$ cat src/rtl/clap_event_detector_if.sv
// Magnitude sample stream in, clap events out.
// The event side is producer-driven and has no ready; a listener must sample every cycle.
interface clap_event_detector_if #(
    parameter int DATA_W = 16
);
    logic              mag_valid;
    logic [DATA_W-1:0] mag;
    logic              clap_pulse;
    logic [3:0]        clap_count;

    modport master (
        output mag_valid,
        output mag,
        input  clap_pulse,
        input  clap_count
    );

    modport slave (
        input  mag_valid,
        input  mag,
        output clap_pulse,
        output clap_count
    );
endinterface

$ cat src/rtl/clap_event_detector.sv
// Turns the FFT magnitude stream into one clap_pulse per clap: hysteresis, width filter, holdoff.
// Pulse appears one cycle after the sample that completes MIN_WIDTH; there is no backpressure, mag_valid gates all progress.
module clap_event_detector #(
    parameter int                DATA_W    = 16,
    parameter logic [DATA_W-1:0] THRESH_HI = 16'h8000,
    parameter logic [DATA_W-1:0] THRESH_LO = 16'h4000,
    parameter int                MIN_WIDTH = 4,
    parameter int                HOLDOFF   = 1024
) (
    input  logic                 clk,
    input  logic                 rst,
    clap_event_detector_if.slave bus,
    output logic                 busy,
    output logic [1:0]           state_dbg
);
    localparam int WW = $clog2(MIN_WIDTH + 1);
    localparam int HW = $clog2(HOLDOFF + 1);
    localparam logic [WW-1:0] MIN_W    = WW'(MIN_WIDTH);
    localparam logic [HW-1:0] HOLD_MAX = HW'(HOLDOFF);

    typedef enum logic [1:0] {
        IDLE = 2'd0,
        ARM  = 2'd1,
        HOLD = 2'd2
    } state_t;

    state_t        state;
    logic [WW-1:0] width_cnt;
    logic [HW-1:0] hold_cnt;
    logic          loud_hi;
    logic          loud_lo;
    logic [WW-1:0] width_nxt;

    assign loud_hi   = (bus.mag >= THRESH_HI);
    assign loud_lo   = (bus.mag >= THRESH_LO);
    assign width_nxt = width_cnt + WW'(1);
    assign state_dbg = state;

    always_ff @(posedge clk) begin
        if (rst) begin
            state          <= IDLE;
            width_cnt      <= '0;
            hold_cnt       <= '0;
            bus.clap_pulse <= 1'b0;
            bus.clap_count <= 4'd0;
            busy           <= 1'b0;
        end else begin
            bus.clap_pulse <= 1'b0;
            if (bus.mag_valid) begin
                case (state)
                    IDLE: begin
                        if (loud_hi) begin
                            if (MIN_WIDTH == 1) begin
                                state          <= HOLD;
                                hold_cnt       <= '0;
                                width_cnt      <= '0;
                                bus.clap_pulse <= 1'b1;
                                bus.clap_count <= bus.clap_count + 4'd1;
                            end else begin
                                state     <= ARM;
                                width_cnt <= WW'(1);
                            end
                            busy <= 1'b1;
                        end
                    end
                    ARM: begin
                        if (!loud_lo) begin
                            // Too short to be a clap: drop it silently.
                            state     <= IDLE;
                            width_cnt <= '0;
                            busy      <= 1'b0;
                        end else if (width_nxt == MIN_W) begin
                            state          <= HOLD;
                            width_cnt      <= '0;
                            hold_cnt       <= '0;
                            bus.clap_pulse <= 1'b1;
                            bus.clap_count <= bus.clap_count + 4'd1;
                        end else begin
                            width_cnt <= width_nxt;
                        end
                    end
                    HOLD: begin
                        // A tone that stays loud keeps us here indefinitely, so it cannot re-trigger.
                        if (hold_cnt == HOLD_MAX && !loud_lo) begin
                            state    <= IDLE;
                            hold_cnt <= '0;
                            busy     <= 1'b0;
                        end else if (hold_cnt != HOLD_MAX) begin
                            hold_cnt <= hold_cnt + HW'(1);
                        end
                    end
                    default: begin
                        state     <= IDLE;
                        width_cnt <= '0;
                        hold_cnt  <= '0;
                        busy      <= 1'b0;
                    end
                endcase
            end
        end
    end
endmodule

$ cat src/flat_wrapper.sv
// flat-port wrapper written by rule: the top's interface ports become plain ports
module clap_event_detector_flat 
#(
    parameter int                DATA_W    = 16,
    parameter logic [DATA_W-1:0] THRESH_HI = 16'h8000,
    parameter logic [DATA_W-1:0] THRESH_LO = 16'h4000,
    parameter int                MIN_WIDTH = 4,
    parameter int                HOLDOFF   = 1024
)
  (clk, rst, busy, state_dbg, bus_mag_valid, bus_mag, bus_clap_pulse, bus_clap_count);
  clap_event_detector_if #(.DATA_W(DATA_W)) bus_i ();
  input  logic clk;
  input  logic rst;
  output logic busy;
  output logic [1:0] state_dbg;
  input wire logic [$bits(bus_i.mag_valid)-1:0] bus_mag_valid;
  input wire logic [$bits(bus_i.mag)-1:0] bus_mag;
  output wire logic [$bits(bus_i.clap_pulse)-1:0] bus_clap_pulse;
  output wire logic [$bits(bus_i.clap_count)-1:0] bus_clap_count;
  assign bus_i.mag_valid = bus_mag_valid;
  assign bus_i.mag = bus_mag;
  assign bus_clap_pulse = bus_i.clap_pulse;
  assign bus_clap_count = bus_i.clap_count;
  clap_event_detector #(.DATA_W(DATA_W), .THRESH_HI(THRESH_HI), .THRESH_LO(THRESH_LO), .MIN_WIDTH(MIN_WIDTH), .HOLDOFF(HOLDOFF)) u_core (.clk(clk), .rst(rst), .bus(bus_i), .busy(busy), .state_dbg(state_dbg));
endmodule
$ cat config.mk
export PLATFORM = asap7
export DESIGN_NAME = clap_event_detector_flat
export DESIGN_NICKNAME = d
export VERILOG_FILES = /design/src/rtl/clap_event_detector_if.sv /design/src/rtl/clap_event_detector.sv /design/src/flat_wrapper.sv
export SDC_FILE = /design/constraint.sdc
export NUM_CORES = 1
export LEC_CHECK = 0
export ABC_AREA = 1
export BUFFER_PORTS_ARGS = -buffer_cell BUFx2_ASAP7_75t_R
export CORE_UTILIZATION = 45
export CORNER = BC
export CTS_CLUSTER_SIZE = 10
export DETAILED_ROUTE_END_ITERATION = 12
export PLACE_DENSITY = 0.67
export SETUP_SLACK_MARGIN = 50.0
export SLEW_MARGIN = 0
export SYNTH_ARGS = -nofsm -noshare
export SYNTH_HDL_FRONTEND = slang
export SYNTH_SLANG_ARGS = --single-unit
$ cat constraint.sdc
# times in ps, capacitances in fF
create_clock -name clk -period 357 [get_ports clk]
set_input_delay 0 -clock clk [delete_from_list [all_inputs] [get_ports clk]]
set_output_delay 0 -clock clk [all_outputs]
set_load 1 [all_outputs]
Yosys cells after proc, flatten, opt, wreduce, memory -nomap -nowiden
Index checks and enable logic that the tools add are counted.
{ "word_totals": {"ff_bits": 22, "in_bits": 19, "word_cells": 56} }
{ "op_classes": {"addsub": 3, "n_lt_le_gt_ge": 2, "n_eq_ne": 12, "mux": 19, "bitwise": 5, "reduce_logical": 9} }
{ "ops": {"columns": ["operator", "count"], "rows": [
  ["2-to-1 mux 11 bit", 4],
  ["one-hot mux 11 bit (3 select lines)", 1],
  ["greater-or-equal comparator 16 x 15 -> 1 bit, second input constant", 1],
  ["greater-or-equal comparator 16 bit, second input constant", 1],
  ["AND reduction 4 bit", 3],
  ["adder 11 x 1 -> 11 bit, second input constant", 1],
  ["== test 11 bit, second input constant", 1],
  ["!= test 11 bit, second input constant", 1],
  ["2-to-1 mux 3 bit", 3],
  ["one-hot mux 3 bit (3 select lines)", 1],
  ["2-to-1 mux 2 bit", 4],
  ["!= test 2 x 1 -> 1 bit, second input constant", 4],
  ["one-hot mux 2 bit (3 select lines)", 1],
  ["inverter 1 bit", 5],
  ["AND reduction 5 bit", 1],
  ["adder 4 x 1 -> 4 bit, second input constant", 1],
  ["2-to-1 mux 1 bit", 4],
  ["OR reduction 4 bit", 1],
  ["adder 3 x 1 -> 3 bit, second input constant", 1],
  ["== test 3 bit, second input constant", 1],
  ["!= test 3 x 1 -> 1 bit, second input constant", 1],
  ["!= test 3 bit, second input constant", 1],
  ["one-hot mux 1 bit (3 select lines)", 1],
  ["AND reduction 3 bit", 1],
  ["6 further kinds", 6]
]} }

Longest topological paths before layout
Gate-level depths: netlist of run 1.
{ "logic_depth": {"depth_word": 5, "ltp_mapped": 8} }

Worst setup path after synthesis of run 1
No wires, ideal clock.
{ "synth_path": {"path_type": "register to register", "startpoint": "reg u_core.hold_cnt[0]", "endpoint": "reg u_core.hold_cnt[0]", "setup_time_ps": 15.1, "arrival_ps": 166.9, "required_ps": 341.9, "path_slack_ps": 175.0, "stages_incl_launch_ff": 9, "n_path_buf": 0, "synth_period_minus_slack_ps": 182.0, "cell_sequence": "DFFHQNx1 NAND2x2 NOR2x2 NAND2x2 NOR2x2 NAND3x2 NAND2x2 AO21x2 NOR2x2"} }
{ "synth_via": {"elab_chain_cells": 4, "elab_cells_between_ends": 9, "classes_between": "1 x add/sub; 3 x eq/ne; 3 x mux; 2 x reduce/logical"} }
{ "synth_rtl": {"columns": ["element", "line_no", "source"], "rows": [
  ["start, declared", "clap_event_detector.sv:29", "logic [HW-1:0] hold_cnt;"],
  ["start signal, assigned", "clap_event_detector.sv:89", "hold_cnt <= hold_cnt + HW'(1);"],
  ["adder 11 x 1 -> 11 bit or == test 11 bit (tied branches)", "clap_event_detector.sv:89, clap_event_detector.sv:84", null],
  ["2-to-1 mux 11 bit or logical AND 1 bit (tied branches)", "clap_event_detector.sv:88, clap_event_detector.sv:84", null],
  ["2-to-1 mux 11 bit or != test 3 x 1 -> 1 bit (tied branches)", null, null],
  ["one-hot mux 11 bit (3 select lines) or AND reduction 5 bit (tied branches)", null, null]
]} }
Parallel ways exist; a longest one is shown, timed or not. The select of a mux whose other input is x is not followed.
A chain may end at the register's enable or synchronous reset.

Worst setup path after layout of run 1
{ "layout_path": {"startpoint": "reg u_core.hold_cnt[6]", "endpoint": "reg u_core.state[0] (netlist: u_core.state_dbg[0])"} }
{ "layout_via": {"elab_chain_cells": 4} }
{ "layout_rtl": {"columns": ["element", "line_no", "source"], "rows": [
  ["== test 11 bit", "clap_event_detector.sv:84", "if (hold_cnt == HOLD_MAX && !loud_lo) begin"],
  ["logical AND 1 bit", "clap_event_detector.sv:84", null],
  ["!= test 2 x 1 -> 1 bit (no line)", null, null],
  ["AND reduction 4 bit (no line)", null, null],
  ["end signal, assigned", "clap_event_detector.sv:73", "state <= HOLD;"],
  ["end signal, assigned", "clap_event_detector.sv:85", "state <= IDLE;"],
  ["end signal, assigned", "clap_event_detector.sv:93", "state <= IDLE;"],
  ["end, declared", "clap_event_detector.sv:27", "state_t state;"]
]} }
Every way passes these cells.

==> impl_summary.txt, run 1 <==
----------------------------------------------------
[Yosys]
  Post-synthesis sequential area ratio ... 0.286
  Number of standard cells after synthesis ... 177
  Post-synth net total ... between 150 and 200
  Synthesis-stage register bit count ... 22
  Syn Area/Cell ... 0.127 sq um
  Distinct cell type count of the synthesized netlist ... 28
  Ys Warns ... 1
  Synthesized area ... about 22 sq um

[Setup path]
  Internal reg-to-reg setup slack ... between 150 and 200 ps
  Critical Path End ... u_core.state_dbg[0]$_SDFFE_PP0P_
  Worst-case reg-to-reg path depth ... 8
  Master of the slowest instance on the critical path ... DFFHQNx1_ASAP7_75t_R
  Path type of the worst setup path ... reg -> reg
  Required time of the worst setup path ... 387 ps
  Cell family with most CP delay ... simple AND/OR/NAND/NOR gates
  Cell repeated most along the worst path ... NAND2x1_ASAP7_75t_R
  Startpoint of the most critical register-to-register path ... u_core.hold_cnt[6]$_SDFFE_PP0P_
  Setup crit start kind ... register
  Delay of the slowest cell on the worst path ... approximately 60 ps
  Critical register-to-register path endpoint ... u_core.state_dbg[0]$_SDFFE_PP0P_
  Biggest fanout along the worst timing path ... 5
  Kind of end point of the critical path ... register
  Path length in cells of the critical path ... 8
  Critical path buffers and inverters ... 1
  Chain of cells forming the critical path ... NAND2x2 > NOR2x2 > NAND3x2 > OAI21x1 > NAND2x1 > NAND2x1 > AOI21x1 > BUFx2
  Worst Path Arrival ... 231 ps
  Worst setup path start ... u_core.hold_cnt[6]$_SDFFE_PP0P_

[Finish]
  Net count reported at finish ... around 220
  Antenna cells ... 0
  Seq. cell area ... between 6 and 7 sq um
  Area taken by multi-input logic gates ... around 14 sq um
  Most common cell after layout, fill and taps aside ... INVx1_ASAP7_75t_R
  Area growth syn-to-layout ... 13.3%
  Most used cells in the layout excluding fill and tap cells ... INVx1_ASAP7_75t_R, BUFx2_ASAP7_75t_R, DFFHQNx1_ASAP7_75t_R
  Number of fill cells in the layout ... 265
  Final core utilization ... 0.536
  Fraction of layout instances using a drive strength above 1 ... 0.369
  Final non-filler cell area ... roughly 25 sq um

[Placement]
  Final weighted congestion in routability-driven placement ... 0.518
  Dpl cell area ... 24.6 sq um
  Port-buffer cells ... 12
  Placed wire-length estimate after detailed placement ... between 200 and 300 um
  Placement Setup Slack ... 165 ps

[GRT]
  Maximum number of pins on one net before global-route repair ... 14
  Global-route wire length before repair ... 605 um
  Final global-route overflow total ... 0
  Gr usage total ... 0.0588
  Via count of the first global-routing pass ... approximately 1,400

[Clock tree]
  Clock tree from TritonCTS ... built
  Clock Latency Late Sink ... between 30 and 40 ps
  Number of buffers between clock root and the deepest sink ... 2
  Clock input transition at the sequential cells of the worst setup and hold paths ... approximately 31 ps
  Number of buffers inserted during clock tree synthesis ... 3
  Cell chosen for the clock root ... BUFx2_ASAP7_75t_R
  H-tree level count ... 1
  Sink Count ... 22
  Number of buffers inserted to repair setup after CTS ... 0

[Route]
  Wire length on M4 ... ~15 um
  Vias ... 1,414
  M2 routed wirelength after detailed routing ... roughly 150 um
  Post-route ant nets ... 0
  Pre-Repair DR Iteration Count ... 3
  Routed wl M3 ... 174 um
  DR iter-0 viols ... 11
  DRT Wirelength ... around 350 um
  Final routed DRC violation total ... 0
  Via-per-instance ratio ... 5.70
  Average routed wire per standard cell ... between 1 and 1.5 um

[Floorplanning]
  Number of rows created at floorplan ... 25
  Die W ... 9.06 um
  Die H ... just over 9 um
  Initial Utilization ... 0.473
  # IOs ... 27
  Placeable core region ... between 40 and 50 sq um
  DIE AREA ... between 80 and 90 sq um

[Timing]
  Final hold violation count ... 0
  RSZ-0062 raised after global routing ... false
  Clock skew ... between 3 and 4 ps
  Slew at the pin with the worst max-slew slack ... 72.7 ps
  Final setup viols ... 0
  Pins over their slew limit ... 0
  Setup TNS after final layout ... 0 ps
  WHS ... ~7 ps
  F_max ... around 5000 MHz
  Worst-case headroom to the max-slew limit ... 0.773
  Min setup slack post-route ... about 160 ps
  Final critical delay including setup and external delays ... 201 ps
  Tcrit/Tclk final ... 0.563

[Power and ir drop]
  Pwr dens ... around 7000 nW/um^2
  NetSw ... approximately 0.00006 W
  Reported leakage power ... around 15 nW
  Logic gate share of total power ... 0.198
  Net switching share of the total power ... 0.326
  Pint ... 0.000122 W
  Largest voltage drop on the vdd net ... 1.62 mV
  Clock network power share ... 0.248
  Part of the total power dissipated in sequential elements ... 0.554

[Outcome]
  Result of the run ... completed

[Flow run]
  Max Cap Viol ... 0

[Min path]
  Type of the tightest min-delay check ... in -> reg

----------------------------------------------------
[worst reg2reg max path, stage delays in order (launching register included)]
cell and delay, ps:
DFFHQNx1_ASAP7_75t_R 60, NAND2x2_ASAP7_75t_R 21, NOR2x2_ASAP7_75t_R 17, NAND3x2_ASAP7_75t_R 17, OAI21x1_ASAP7_75t_R 23, NAND2x1_ASAP7_75t_R 24
NAND2x1_ASAP7_75t_R 10, AOI21x1_ASAP7_75t_R 9, BUFx2_ASAP7_75t_R 15
[layout make-up]
cell class | count | share of cell area
Clock buffer | 3 | 0.00861
Clock inverter | 1 | 0.00287
Inverter | 30 | 0.0597
Multi-Input combinational cell | 123 | 0.564
Sequential cell | 22 | 0.253
Tap cell | 50 | 0.0574
Timing Repair Buffer | 19 | 0.0545
[power groups by stage]
stage	registers (W)	logic [W]	clock network (W)
after CTS	0.000100	0.0000361	0.0000453
final	0.000100	0.0000358	0.0000449
after global routing	0.000100	0.0000375	0.0000480
after floorplan	0.000104	0.0000292	0
after detailed placement	0.000104	0.0000340	0
after global placement	0.000104	0.0000338	0
[logic make-up (layout without fill, tap and decap cells)]
group                     after synthesis  in the layout  share of synthesized area
and+or+nand+nor                        80             80                      0.418
AOI/OAI and AO/OA                      39             39                      0.193
xor gates and xnor gates                4              4                     0.0286
buffers and inverters                  32             53                     0.0742
DFF                                    22             22                      0.286
[flip-flops by register name (all words and copies together), names as in the netlist]
name,count
u_core.state_dbg,2
u_core.bus.clap_pulse,1
u_core.hold_cnt,11
u_core.bus.clap_count,4
u_core.width_cnt,3
u_core.busy,1
[Yosys cell counts (all sizes together)]
| master | number | area share |
|---|---|---|
| NAND2 | 30 | 0.14 |
| AND3 | 8 | 0.032 |
| NOR2 | 28 | 0.14 |
| NOR3 | 4 | 0.040 |
| AO21 | 5 | 0.020 |
| DFFHQN | 22 | 0.29 |
| INV | 30 | 0.068 |
| OAI21 | 7 | 0.036 |
| XOR2 | 4 | 0.029 |
| OA211 | 1 | 0.0052 |
| OA21 | 10 | 0.046 |
| AOI211 | 1 | 0.0078 |
| BUF | 2 | 0.0065 |
| AOI21 | 15 | 0.078 |
| NAND3 | 4 | 0.040 |
| OR4 | 1 | 0.0046 |
| AND2 | 5 | 0.025 |
[layer usage]
metal / track usage / part of all wire
M7: 0 / 0
M6: 0 / 0
M5: 0.0157 / 0.023
M4: 0.0145 / 0.043
M3: 0.122 / 0.50
M2: 0.132 / 0.43
[how the worst min path moves through the flow]
stage / startpoint / endpoint / depth (start not counted)
floorplan: bus_mag_valid / u_core.bus.clap_pulse$_SDFF_PP0_ / 3
global placement: rst / u_core.hold_cnt[7]$_SDFFE_PP0P_ / 2
detailed placement: rst / u_core.hold_cnt[8]$_SDFFE_PP0P_ / 2
CTS: rst / u_core.bus.clap_count[1]$_SDFFE_PP0P_ / 5
global route: rst / u_core.bus.clap_count[1]$_SDFFE_PP0P_ / 5
finish: rst / u_core.bus.clap_count[1]$_SDFFE_PP0P_ / 5
[per-stage QoR]
step	std cells	total power (W)
final	248	0.000181
after global routing	248	0.000186
after CTS	248	0.000182
after floorplan	177	0.000133
after detailed placement	237	0.000138
after global placement	237	0.000138
[what timing repair did]
| action | CTS | global route |
|---|---|---|
| resized for setup | 0 | 0 |
| hold endpoints to repair | 11 | 0 |
| endpoints found under the setup margin | 0 | 0 |
| hold buffers | 7 | 0 |
(Power assumes the default switching activity.)
==> run 2: changes to the inputs <==
--- a/config.mk
+++ b/config.mk
@@ -5,13 +5,13 @@
 export SDC_FILE = /design/constraint.sdc
 export NUM_CORES = 1
 export LEC_CHECK = 0
-export ABC_AREA = 1
+export ABC_AREA = 0
 export BUFFER_PORTS_ARGS = -buffer_cell BUFx2_ASAP7_75t_R
 export CORE_UTILIZATION = 45
 export CORNER = BC
 export CTS_CLUSTER_SIZE = 10
 export DETAILED_ROUTE_END_ITERATION = 12
-export PLACE_DENSITY = 0.67
+export PLACE_DENSITY = 0.68
 export SETUP_SLACK_MARGIN = 50.0
 export SLEW_MARGIN = 0
 export SYNTH_ARGS = -nofsm -noshare
==> constraint.sdc (replaced) <==
# times in ps, capacitances in fF
create_clock -name clk -period 195 [get_ports clk]
set_input_delay 0 -clock clk [delete_from_list [all_inputs] [get_ports clk]]
set_output_delay 0 -clock clk [all_outputs]
set_load 1 [all_outputs]
==> run 2 against run 1 <==
  * Utilization increased by 5.5 points
  * Setup slack got worse by 150 ps
  * Critical path depth decreased by 2
  * Maximum frequency increased by 5.4%
  * Global-route usage increased by 1.1 points
  * Clock skew decreased by 0.97 ps
  * Register-to-register slack got worse by 150 ps
  * First-iteration DRC count increased by 120%
  * Largest power group unchanged
==> impl_summary.txt, run 2 <==
----------------------------------------------------
[Outcome]
  Result of the run ... completed

[Finish]
  Flip-flop count of the largest register after layout ... 11 (unchanged)
  Net count reported at finish ... 225 (+3.2%)
  Most common cell after layout, fill and taps aside ... BUFx3_ASAP7_75t_R
  Antenna cells ... 0 (unchanged)
  Area growth syn-to-layout ... 28.8%
  Largest registers ... u_core.hold_cnt (11), u_core.bus.clap_count (4), u_core.width_cnt (3)
  Fraction of layout instances using a drive strength above 1 ... 0.439 (+0.0703)
  Final non-filler cell area ... 25.0 sq um (-1.4%)
  Most used cells in the layout excluding fill and tap cells ... BUFx3_ASAP7_75t_R, INVx1_ASAP7_75t_R, DFFHQNx1_ASAP7_75t_R
  Register with the highest flop count ... u_core.hold_cnt
  Final core utilization ... 0.591 (+0.0553)

[Yosys]
  Number of standard cells after synthesis ... 161 (-9.0%)
  Proportion of register bits with asynchronous set or reset after synthesis ... 0 (unchanged)
  Synthesized area ... 19.4 sq um (-13%)
  Ys Warns ... 1 (unchanged)
  Distinct cell type count of the synthesized netlist ... 32 (+14%)
  Dominant cell type by area after synthesis ... DFFHQNx1_ASAP7_75t_R
  Leading post-synthesis cells by cell area ... DFFHQNx1_ASAP7_75t_R, AND3x1_ASAP7_75t_R, INVx1_ASAP7_75t_R
  Syn Area/Cell ... 0.121 sq um (-4.7%)
  Synthesis-stage register bit count ... 22 (unchanged)
  Post-synthesis sequential area ratio ... 0.330 (+0.0438)
  Post-synth top cells ... INVx1_ASAP7_75t_R, DFFHQNx1_ASAP7_75t_R, AND3x1_ASAP7_75t_R, OR3x1_ASAP7_75t_R, NAND2x1_ASAP7_75t_R
  Post-synth net total ... 180 (-8.2%)
  Yosys top cell area share ... 0.330 (+0.0438)
  Top FF cell, synth ... DFFHQNx1_ASAP7_75t_R
  Most common cell in the netlist ... INVx1_ASAP7_75t_R

[Timing]
  F_max ... 5250 MHz (+5.4%)
  Final hold violation count ... 0 (unchanged)
  Final setup viols ... 0 (unchanged)
  Clock skew ... 2.85 ps (-0.965 ps)
  Worst-case headroom to the max-slew limit ... 0.817 (+0.0442)
  RSZ-0062 raised after global routing ... true
  Pins over their slew limit ... 0 (unchanged)
  Final critical delay including setup and external delays ... 191 ps (-10.4 ps)
  Slew at the pin with the worst max-slew slack ... 58.5 ps (-14.2 ps)
  Tcrit/Tclk final ... 0.977 (+0.414)

[Route]
  Final routed DRC violation total ... 0 (unchanged)
  Vias ... 1,678 (+19%)
  Wire length on M4 ... 33 um (+120%)
  Average routed wire per standard cell ... 1.63 um (+17%)
  M2 routed wirelength after detailed routing ... 148 um (unchanged)
  Via-per-instance ratio ... 6.63 (+16%)
  DR iter-0 viols ... 24 (+13)
  DRT Wirelength ... 413 um (+19%)
  Routed wl M3 ... 223 um (+28%)
  Post-route ant nets ... 0 (unchanged)
  Pre-Repair DR Iteration Count ... 3 (unchanged)

[Power and ir drop]
  Logic gate share of total power ... 0.263 (+0.065)
  Reported leakage power ... 17.9 nW (+18%)
  Pint ... 0.000257 W (+110%)
  NetSw ... 0.000107 W (+81%)
  Largest voltage drop on the vdd net ... 3.27 mV (+100%)
  Part of the total power dissipated in sequential elements ... 0.489 (-0.065)
  Clock network power share ... 0.248 (about the same)
  Pwr dens ... 14,500 nW/um^2 (+100%)
  Net switching share of the total power ... 0.293 (-0.0324)

[GRT]
  M2 capacity usage during global routing ... 0.140 (+0.00853)
  Grt peak-use layer ... M3
  Via count of the first global-routing pass ... 1,607 (+12%)
  Gr usage total ... 0.0701 (+0.0113)
  M4 GRT Util ... 0.0165 (+0.00198)
  Final global-route overflow total ... 0 (unchanged)
  GR M3 Demand/Resource ... 0.158 (+0.0365)
  Maximum number of pins on one net before global-route repair ... 13 (-1)
  Global-route wire length before repair ... 689 um (+14%)

[Clock tree]
  Clock Latency Late Sink ... 36 ps (about the same)
  Clock tree from TritonCTS ... built
  Cell chosen for the clock root ... BUFx2_ASAP7_75t_R
  Number of buffers between clock root and the deepest sink ... 2 (unchanged)
  Sink Count ... 22 (unchanged)
  H-tree level count ... 1 (unchanged)
  Clock input transition at the sequential cells of the worst setup and hold paths ... 30 ps (about the same)
  Number of buffers inserted during clock tree synthesis ... 3 (unchanged)

[Placement]
  Dpl cell area ... 22.9 sq um (-6.9%)
  Placed wire-length estimate after detailed placement ... 301 um (+14%)
  Final weighted congestion in routability-driven placement ... 0.491 (-5.2%)
  Port-buffer cells ... 12 (unchanged)

[Min path]
  Type of the tightest min-delay check ... in -> reg
  Number of cells traversed by the worst hold path ... 4 (-1)
  Source of the worst hold timing path ... rst
  WHS Endpoint ... u_core.width_cnt[1]$_SDFFE_PP0P_

[Floorplanning]
  Initial Utilization ... 0.459 (-0.0139)
  # IOs ... 27 (unchanged)
  Die H ... 8.57 um (-5.4%)
  DIE AREA ... 73.5 sq um (-10%)
  Placeable core region ... 42.3 sq um (-11%)
  Number of rows created at floorplan ... 24 (-4.0%)
  Die W ... 8.57 um (-5.4%)

[Setup path]
  Internal reg-to-reg setup slack ... 4 ps (-152 ps)
  Kind of end point of the critical path ... register
  Setup crit start kind ... register
  Startpoint of the most critical register-to-register path ... u_core.hold_cnt[8]$_SDFFE_PP0P_
  Worst-case reg-to-reg path depth ... 6 (-2)
  Worst Path Arrival ... 227 ps (-4 ps)
  Worst setup path start ... u_core.hold_cnt[8]$_SDFFE_PP0P_
  Required time of the worst setup path ... 232 ps (-156 ps)
  Critical register-to-register path endpoint ... u_core.hold_cnt[1]$_SDFFE_PP0P_
  Path type of the worst setup path ... reg -> reg
  Biggest fanout along the worst timing path ... 11 (+6)

[Flow run]
  Max Cap Viol ... 0 (unchanged)

----------------------------------------------------
## run 2: worst max-delay path by stage
| stage | cells past startpoint | end |
|---|---|---|
| 2_1_floorplan | 5 | u_core.hold_cnt[10]$_SDFFE_PP0P_ |
| 3_3_place_gp | 5 | u_core.hold_cnt[10]$_SDFFE_PP0P_ |
| 3_5_place_dp | 5 | u_core.hold_cnt[10]$_SDFFE_PP0P_ |
| 4_1_cts | 6 | u_core.hold_cnt[5]$_SDFFE_PP0P_ |
| 5_1_grt | 6 | u_core.hold_cnt[3]$_SDFFE_PP0P_ |
| 6_report | 6 | u_core.hold_cnt[1]$_SDFFE_PP0P_ |
## run 2: timing repair
item                                    4_1_cts  5_1_grt
pin swaps                                    11        4
endpoints found under the hold margin         5        1
hold buffers                                  2        1
setup buffers                                11        2
endpoints found under the setup margin       21       23
gates resized for setup                       5        7
## run 2: per-stage QoR
stage	hold slack (ps)	setup TNS, ps	setup WS [ps]	power (W)	cells
after floorplan	13.0	-0.652	-0.649	0.000247	161
after detailed placement	31.0	0	0.547	0.000260	233
after global placement	30.4	0	3.46	0.000258	233
after global routing	0.519	0	0.779	0.000373	253
final	1.01	0	4.45	0.000364	253
after CTS	0.817	0	6.56	0.000359	250
## run 2: per-layer routing
metal	part of all wire	vias up
M7	0	-
M6	0	0
M5	0.019	0
M4	0.080	10
M3	0.54	87
M2	0.36	913
M1	-	668
## run 2: power groups by stage
stage               combinational, W  sequential [W]  clock (W)
floorplan                  0.0000617        0.000185          0
detailed placement         0.0000751        0.000185          0
finish                     0.0000955        0.000178  0.0000901
global placement           0.0000738        0.000185          0
CTS                        0.0000905        0.000178  0.0000904
global route               0.0000988        0.000178  0.0000955
## run 2: area by class of cell
class / instances / area, sq um
fillers: 214 / 17.3
multi-input cells: 105 / 11.2
flip-flops and latches: 22 / 6.42
repair buffers: 47 / 4.37
well taps: 48 / 1.40
inverters: 27 / 1.30
clock buffers: 4 / 0.335
## run 2: cells by family after synthesis
family          Yosys count  synth area share
flops                    22             0.330
buf+inv                  34            0.0998
compound gates           33             0.210
simple gates             71             0.352
xor+xnor                  1           0.00825
## run 2: critical path, cell delays in order (launching register included)
cell                  delay [ps]
DFFHQNx1_ASAP7_75t_R          48
AND4x1_ASAP7_75t_R            27
AND5x2_ASAP7_75t_R            25
AND4x1_ASAP7_75t_R            24
BUFx6f_ASAP7_75t_R            18
NOR2x2_ASAP7_75t_R            15
AO33x2_ASAP7_75t_R            32
==> run 3: changes to the inputs <==
--- a/config.mk
+++ b/config.mk
@@ -9,6 +9,7 @@
 export BUFFER_PORTS_ARGS = -buffer_cell BUFx2_ASAP7_75t_R
 export CORE_UTILIZATION = 45
 export CORNER = BC
+export CTS_BUF_LIST = BUFx8_ASAP7_75t_R BUFx16f_ASAP7_75t_R
 export CTS_CLUSTER_SIZE = 10
 export DETAILED_ROUTE_END_ITERATION = 12
 export PLACE_DENSITY = 0.68
==> run 3 against run 2 <==
  * Register-to-register slack barely moved
  * Final area rose by 1.4%
  * Maximum frequency rose by 0.14%
  * Non-clock buffer count rose by 2
  * Clock power rose by 66%
  * Largest cell class unchanged
  * Largest power group unchanged
==> impl_summary.txt, run 3 (same netlist as run 2, synthesis figures left out) <==
----------------------------------------------------
[Outcome]
  Result of the run ... completed

[Power and ir drop]
  Part of the total power dissipated in sequential elements ... 0.423 (-0.066)
  Post-layout total power ... 0.000424 W (+17%)
  Clock network power share ... 0.354 (+0.106)
  Pwr dens ... 16,700 nW/um^2 (+15%)
  Reported leakage power ... 18.2 nW (+1.6%)
  NetSw ... 0.000107 W (about the same)
  Pint ... 0.000317 W (+24%)
  Largest voltage drop on the vdd net ... 3.86 mV (+18%)
  Logic gate share of total power ... 0.224 (-0.039)
  Net switching share of the total power ... 0.251 (-0.0419)

[GRT]
  Maximum number of pins on one net before global-route repair ... 13 (unchanged)
  Final global-route overflow total ... 0 (unchanged)
  M2 capacity usage during global routing ... 0.138 (-0.00245)
  Global-route wire length before repair ... 693 um (+0.58%)
  Grt peak-use layer ... M3
  M4 GRT Util ... 0.0159 (-0.000549)
  Gr usage total ... 0.0698 (-0.000290)
  GR M3 Demand/Resource ... 0.165 (+0.00633)
  Via count of the first global-routing pass ... 1,627 (+1.2%)

[Finish]
  Area growth syn-to-layout ... 30.6%
  Most used cells in the layout excluding fill and tap cells ... BUFx3_ASAP7_75t_R, INVx1_ASAP7_75t_R, DFFHQNx1_ASAP7_75t_R
  Net count reported at finish ... 227 (+0.89%)
  Largest registers ... u_core.hold_cnt (11), u_core.bus.clap_count (4), u_core.width_cnt (3)
  Area taken by multi-input logic gates ... 11.2 sq um (unchanged)
  Most common cell after layout, fill and taps aside ... BUFx3_ASAP7_75t_R
  Register with the highest flop count ... u_core.hold_cnt
  Number of fill cells in the layout ... 207 (-3.3%)
  Fraction of layout instances using a drive strength above 1 ... 0.440 (+0.000589)
  Antenna cells ... 0 (unchanged)
  Seq. cell area ... 6.42 sq um (unchanged)
  Flip-flop count of the largest register after layout ... 11 (unchanged)

[Setup path]
  Kind of end point of the critical path ... register
  Master of the slowest instance on the critical path ... DFFHQNx1_ASAP7_75t_R
  Chain of cells forming the critical path ... AND4x1 > AND5x2 > AND4x1 > BUFx6f > NOR2x2 > AO33x2
  Biggest fanout along the worst timing path ... 11 (unchanged)
  Path type of the worst setup path ... reg -> reg
  Cell family with most CP delay ... simple AND/OR/NAND/NOR gates
  Required time of the worst setup path ... 228 ps (-4 ps)
  Worst Path Arrival ... 223 ps (-4 ps)
  Setup crit start kind ... register
  Delay of the slowest cell on the worst path ... 45 ps (-4 ps)
  Cell repeated most along the worst path ... AND4x1_ASAP7_75t_R
  Critical path buffers and inverters ... 1 (unchanged)

[Floorplanning]
  Initial Utilization ... 0.459 (unchanged)
  Die H ... 8.57 um (unchanged)
  # IOs ... 27 (unchanged)
  Placeable core region ... 42.3 sq um (unchanged)
  DIE AREA ... 73.5 sq um (unchanged)
  Die W ... 8.57 um (unchanged)
  Number of rows created at floorplan ... 24 (unchanged)

[Placement]
  Port-buffer cells ... 12 (unchanged)
  Placed wire-length estimate after detailed placement ... 301 um (unchanged)
  Final weighted congestion in routability-driven placement ... 0.491 (unchanged)
  Placement Setup Slack ... 0.547 ps (unchanged)

[Clock tree]
  Clock Latency Late Sink ... 35 ps (about the same)
  Clock input transition at the sequential cells of the worst setup and hold paths ... 13 ps (-17 ps)
  Number of buffers inserted during clock tree synthesis ... 3 (unchanged)
  Number of buffers between clock root and the deepest sink ... 2 (unchanged)
  Cell chosen for the clock root ... BUFx8_ASAP7_75t_R
  Clock tree from TritonCTS ... built
  H-tree level count ... 1 (unchanged)
  Sink Count ... 22 (unchanged)

[Route]
  Via-per-instance ratio ... 6.58 (-0.78%)
  Vias ... 1,678 (unchanged)
  Average routed wire per standard cell ... 1.60 um (-1.7%)
  Post-route ant nets ... 0 (unchanged)
  DRT Wirelength ... 409 um (-0.97%)
  Pre-Repair DR Iteration Count ... 2 (-1)
  Final routed DRC violation total ... 0 (unchanged)
  DR iter-0 viols ... 24 (unchanged)

[Timing]
  RSZ-0062 raised after global routing ... true
  Final setup viols ... 0 (unchanged)
  Min setup slack post-route ... 4.72 ps (+0.270 ps)
  Tcrit/Tclk final ... 0.976 (-0.00138)
  Clock skew ... 1.90 ps (-0.952 ps)
  Pins over their slew limit ... 0 (unchanged)
  Final critical delay including setup and external delays ... 190 ps (-0.270 ps)
  Worst-case headroom to the max-slew limit ... 0.819 (+0.00178)
  Slew at the pin with the worst max-slew slack ... 57.9 ps (-0.569 ps)
  Final hold violation count ... 0 (unchanged)
  F_max ... 5260 MHz (+0.14%)

[Min path]
  Type of the tightest min-delay check ... in -> reg

[Flow run]
  Max Cap Viol ... 0 (unchanged)

----------------------------------------------------
## run 3: cell count changes in the layout (fill, tap and decap cells not counted)
cell / previous run / this run
BUFx2_ASAP7_75t_R: 17 / 14
BUFx3_ASAP7_75t_R: 25 / 30
BUFx4f_ASAP7_75t_R: 1 / 0
BUFx6f_ASAP7_75t_R: 8 / 5
BUFx8_ASAP7_75t_R: 0 / 4
INVx1_ASAP7_75t_R: 24 / 25
INVx2_ASAP7_75t_R: 1 / 0
## run 3: worst reg2reg max path: cells and delay by family, from the launching register on
family	cells	stage delay (ps)
AO/OA/AOI/OAI	1	33
flip-flops	1	45
AND/OR/NAND/NOR	4	93
buffers and inverters	1	18
## run 3: power by group through the flow
stage / logic (W) / clock network (W) / registers, W
floorplan: 0.0000617 / 0 / 0.000185
global placement: 0.0000738 / 0 / 0.000185
detailed placement: 0.0000751 / 0 / 0.000185
CTS: 0.0000896 / 0.000151 / 0.000179
global route: 0.0000989 / 0.000156 / 0.000179
finish: 0.0000948 / 0.000150 / 0.000179
## run 3: timing repair
| action | 4_1_cts | 5_1_grt |
|---|---|---|
| hold endpoints to repair | 5 | 0 |
| gates cloned | 0 | 0 |
| setup endpoints to repair | 20 | 22 |
| pin swaps | 10 | 3 |
| hold buffers | 2 | 0 |
| setup buffers | 12 | 4 |
| resized for setup | 0 | 3 |
## run 3: path summary, 6_finish.rpt
| path | slack [ps] | endpoint | cells past startpoint | start |
|---|---|---|---|---|
| max | 5 | u_core.hold_cnt[5]$_SDFFE_PP0P_ | 6 | u_core.hold_cnt[0]$_SDFFE_PP0P_ |
| min | 5 | u_core.bus.clap_pulse$_SDFF_PP0_ | 4 | bus_mag_valid |
| max reg2reg | 5 | u_core.hold_cnt[5]$_SDFFE_PP0P_ | 6 | u_core.hold_cnt[0]$_SDFFE_PP0P_ |
| min reg2reg | 47 | u_core.width_cnt[2]$_SDFFE_PP0P_ | 2 | u_core.width_cnt[2]$_SDFFE_PP0P_ |
## run 3: layout make-up
| type | count | area share |
|---|---|---|
| repair buffers | 49 | 0.172 |
| well taps | 48 | 0.0551 |
| clock buffers | 4 | 0.0276 |
| multi-input cells | 105 | 0.442 |
| inverters | 27 | 0.0505 |
| flip-flops and latches | 22 | 0.253 |
## run 3: per-layer routing
metal,up-vias,routed length [um]
M2,902,143
M3,91,224
M6,0,0
M7,-,0
M1,672,-
M5,0,7
M4,13,34
## run 3: per-stage QoR
stage               hold slack, ps  instance area (sq um)  utilization  instances  setup TNS [ps]
CTS                           5.20                   24.9        0.587        251               0
global placement              30.4                   22.9        0.541        233               0
detailed placement            31.0                   22.9        0.541        233               0
finish                        4.67                   25.4        0.600        255               0
global route                  5.46                   25.4        0.600        255               0
floorplan                     13.0                   19.7            -        161          -0.652
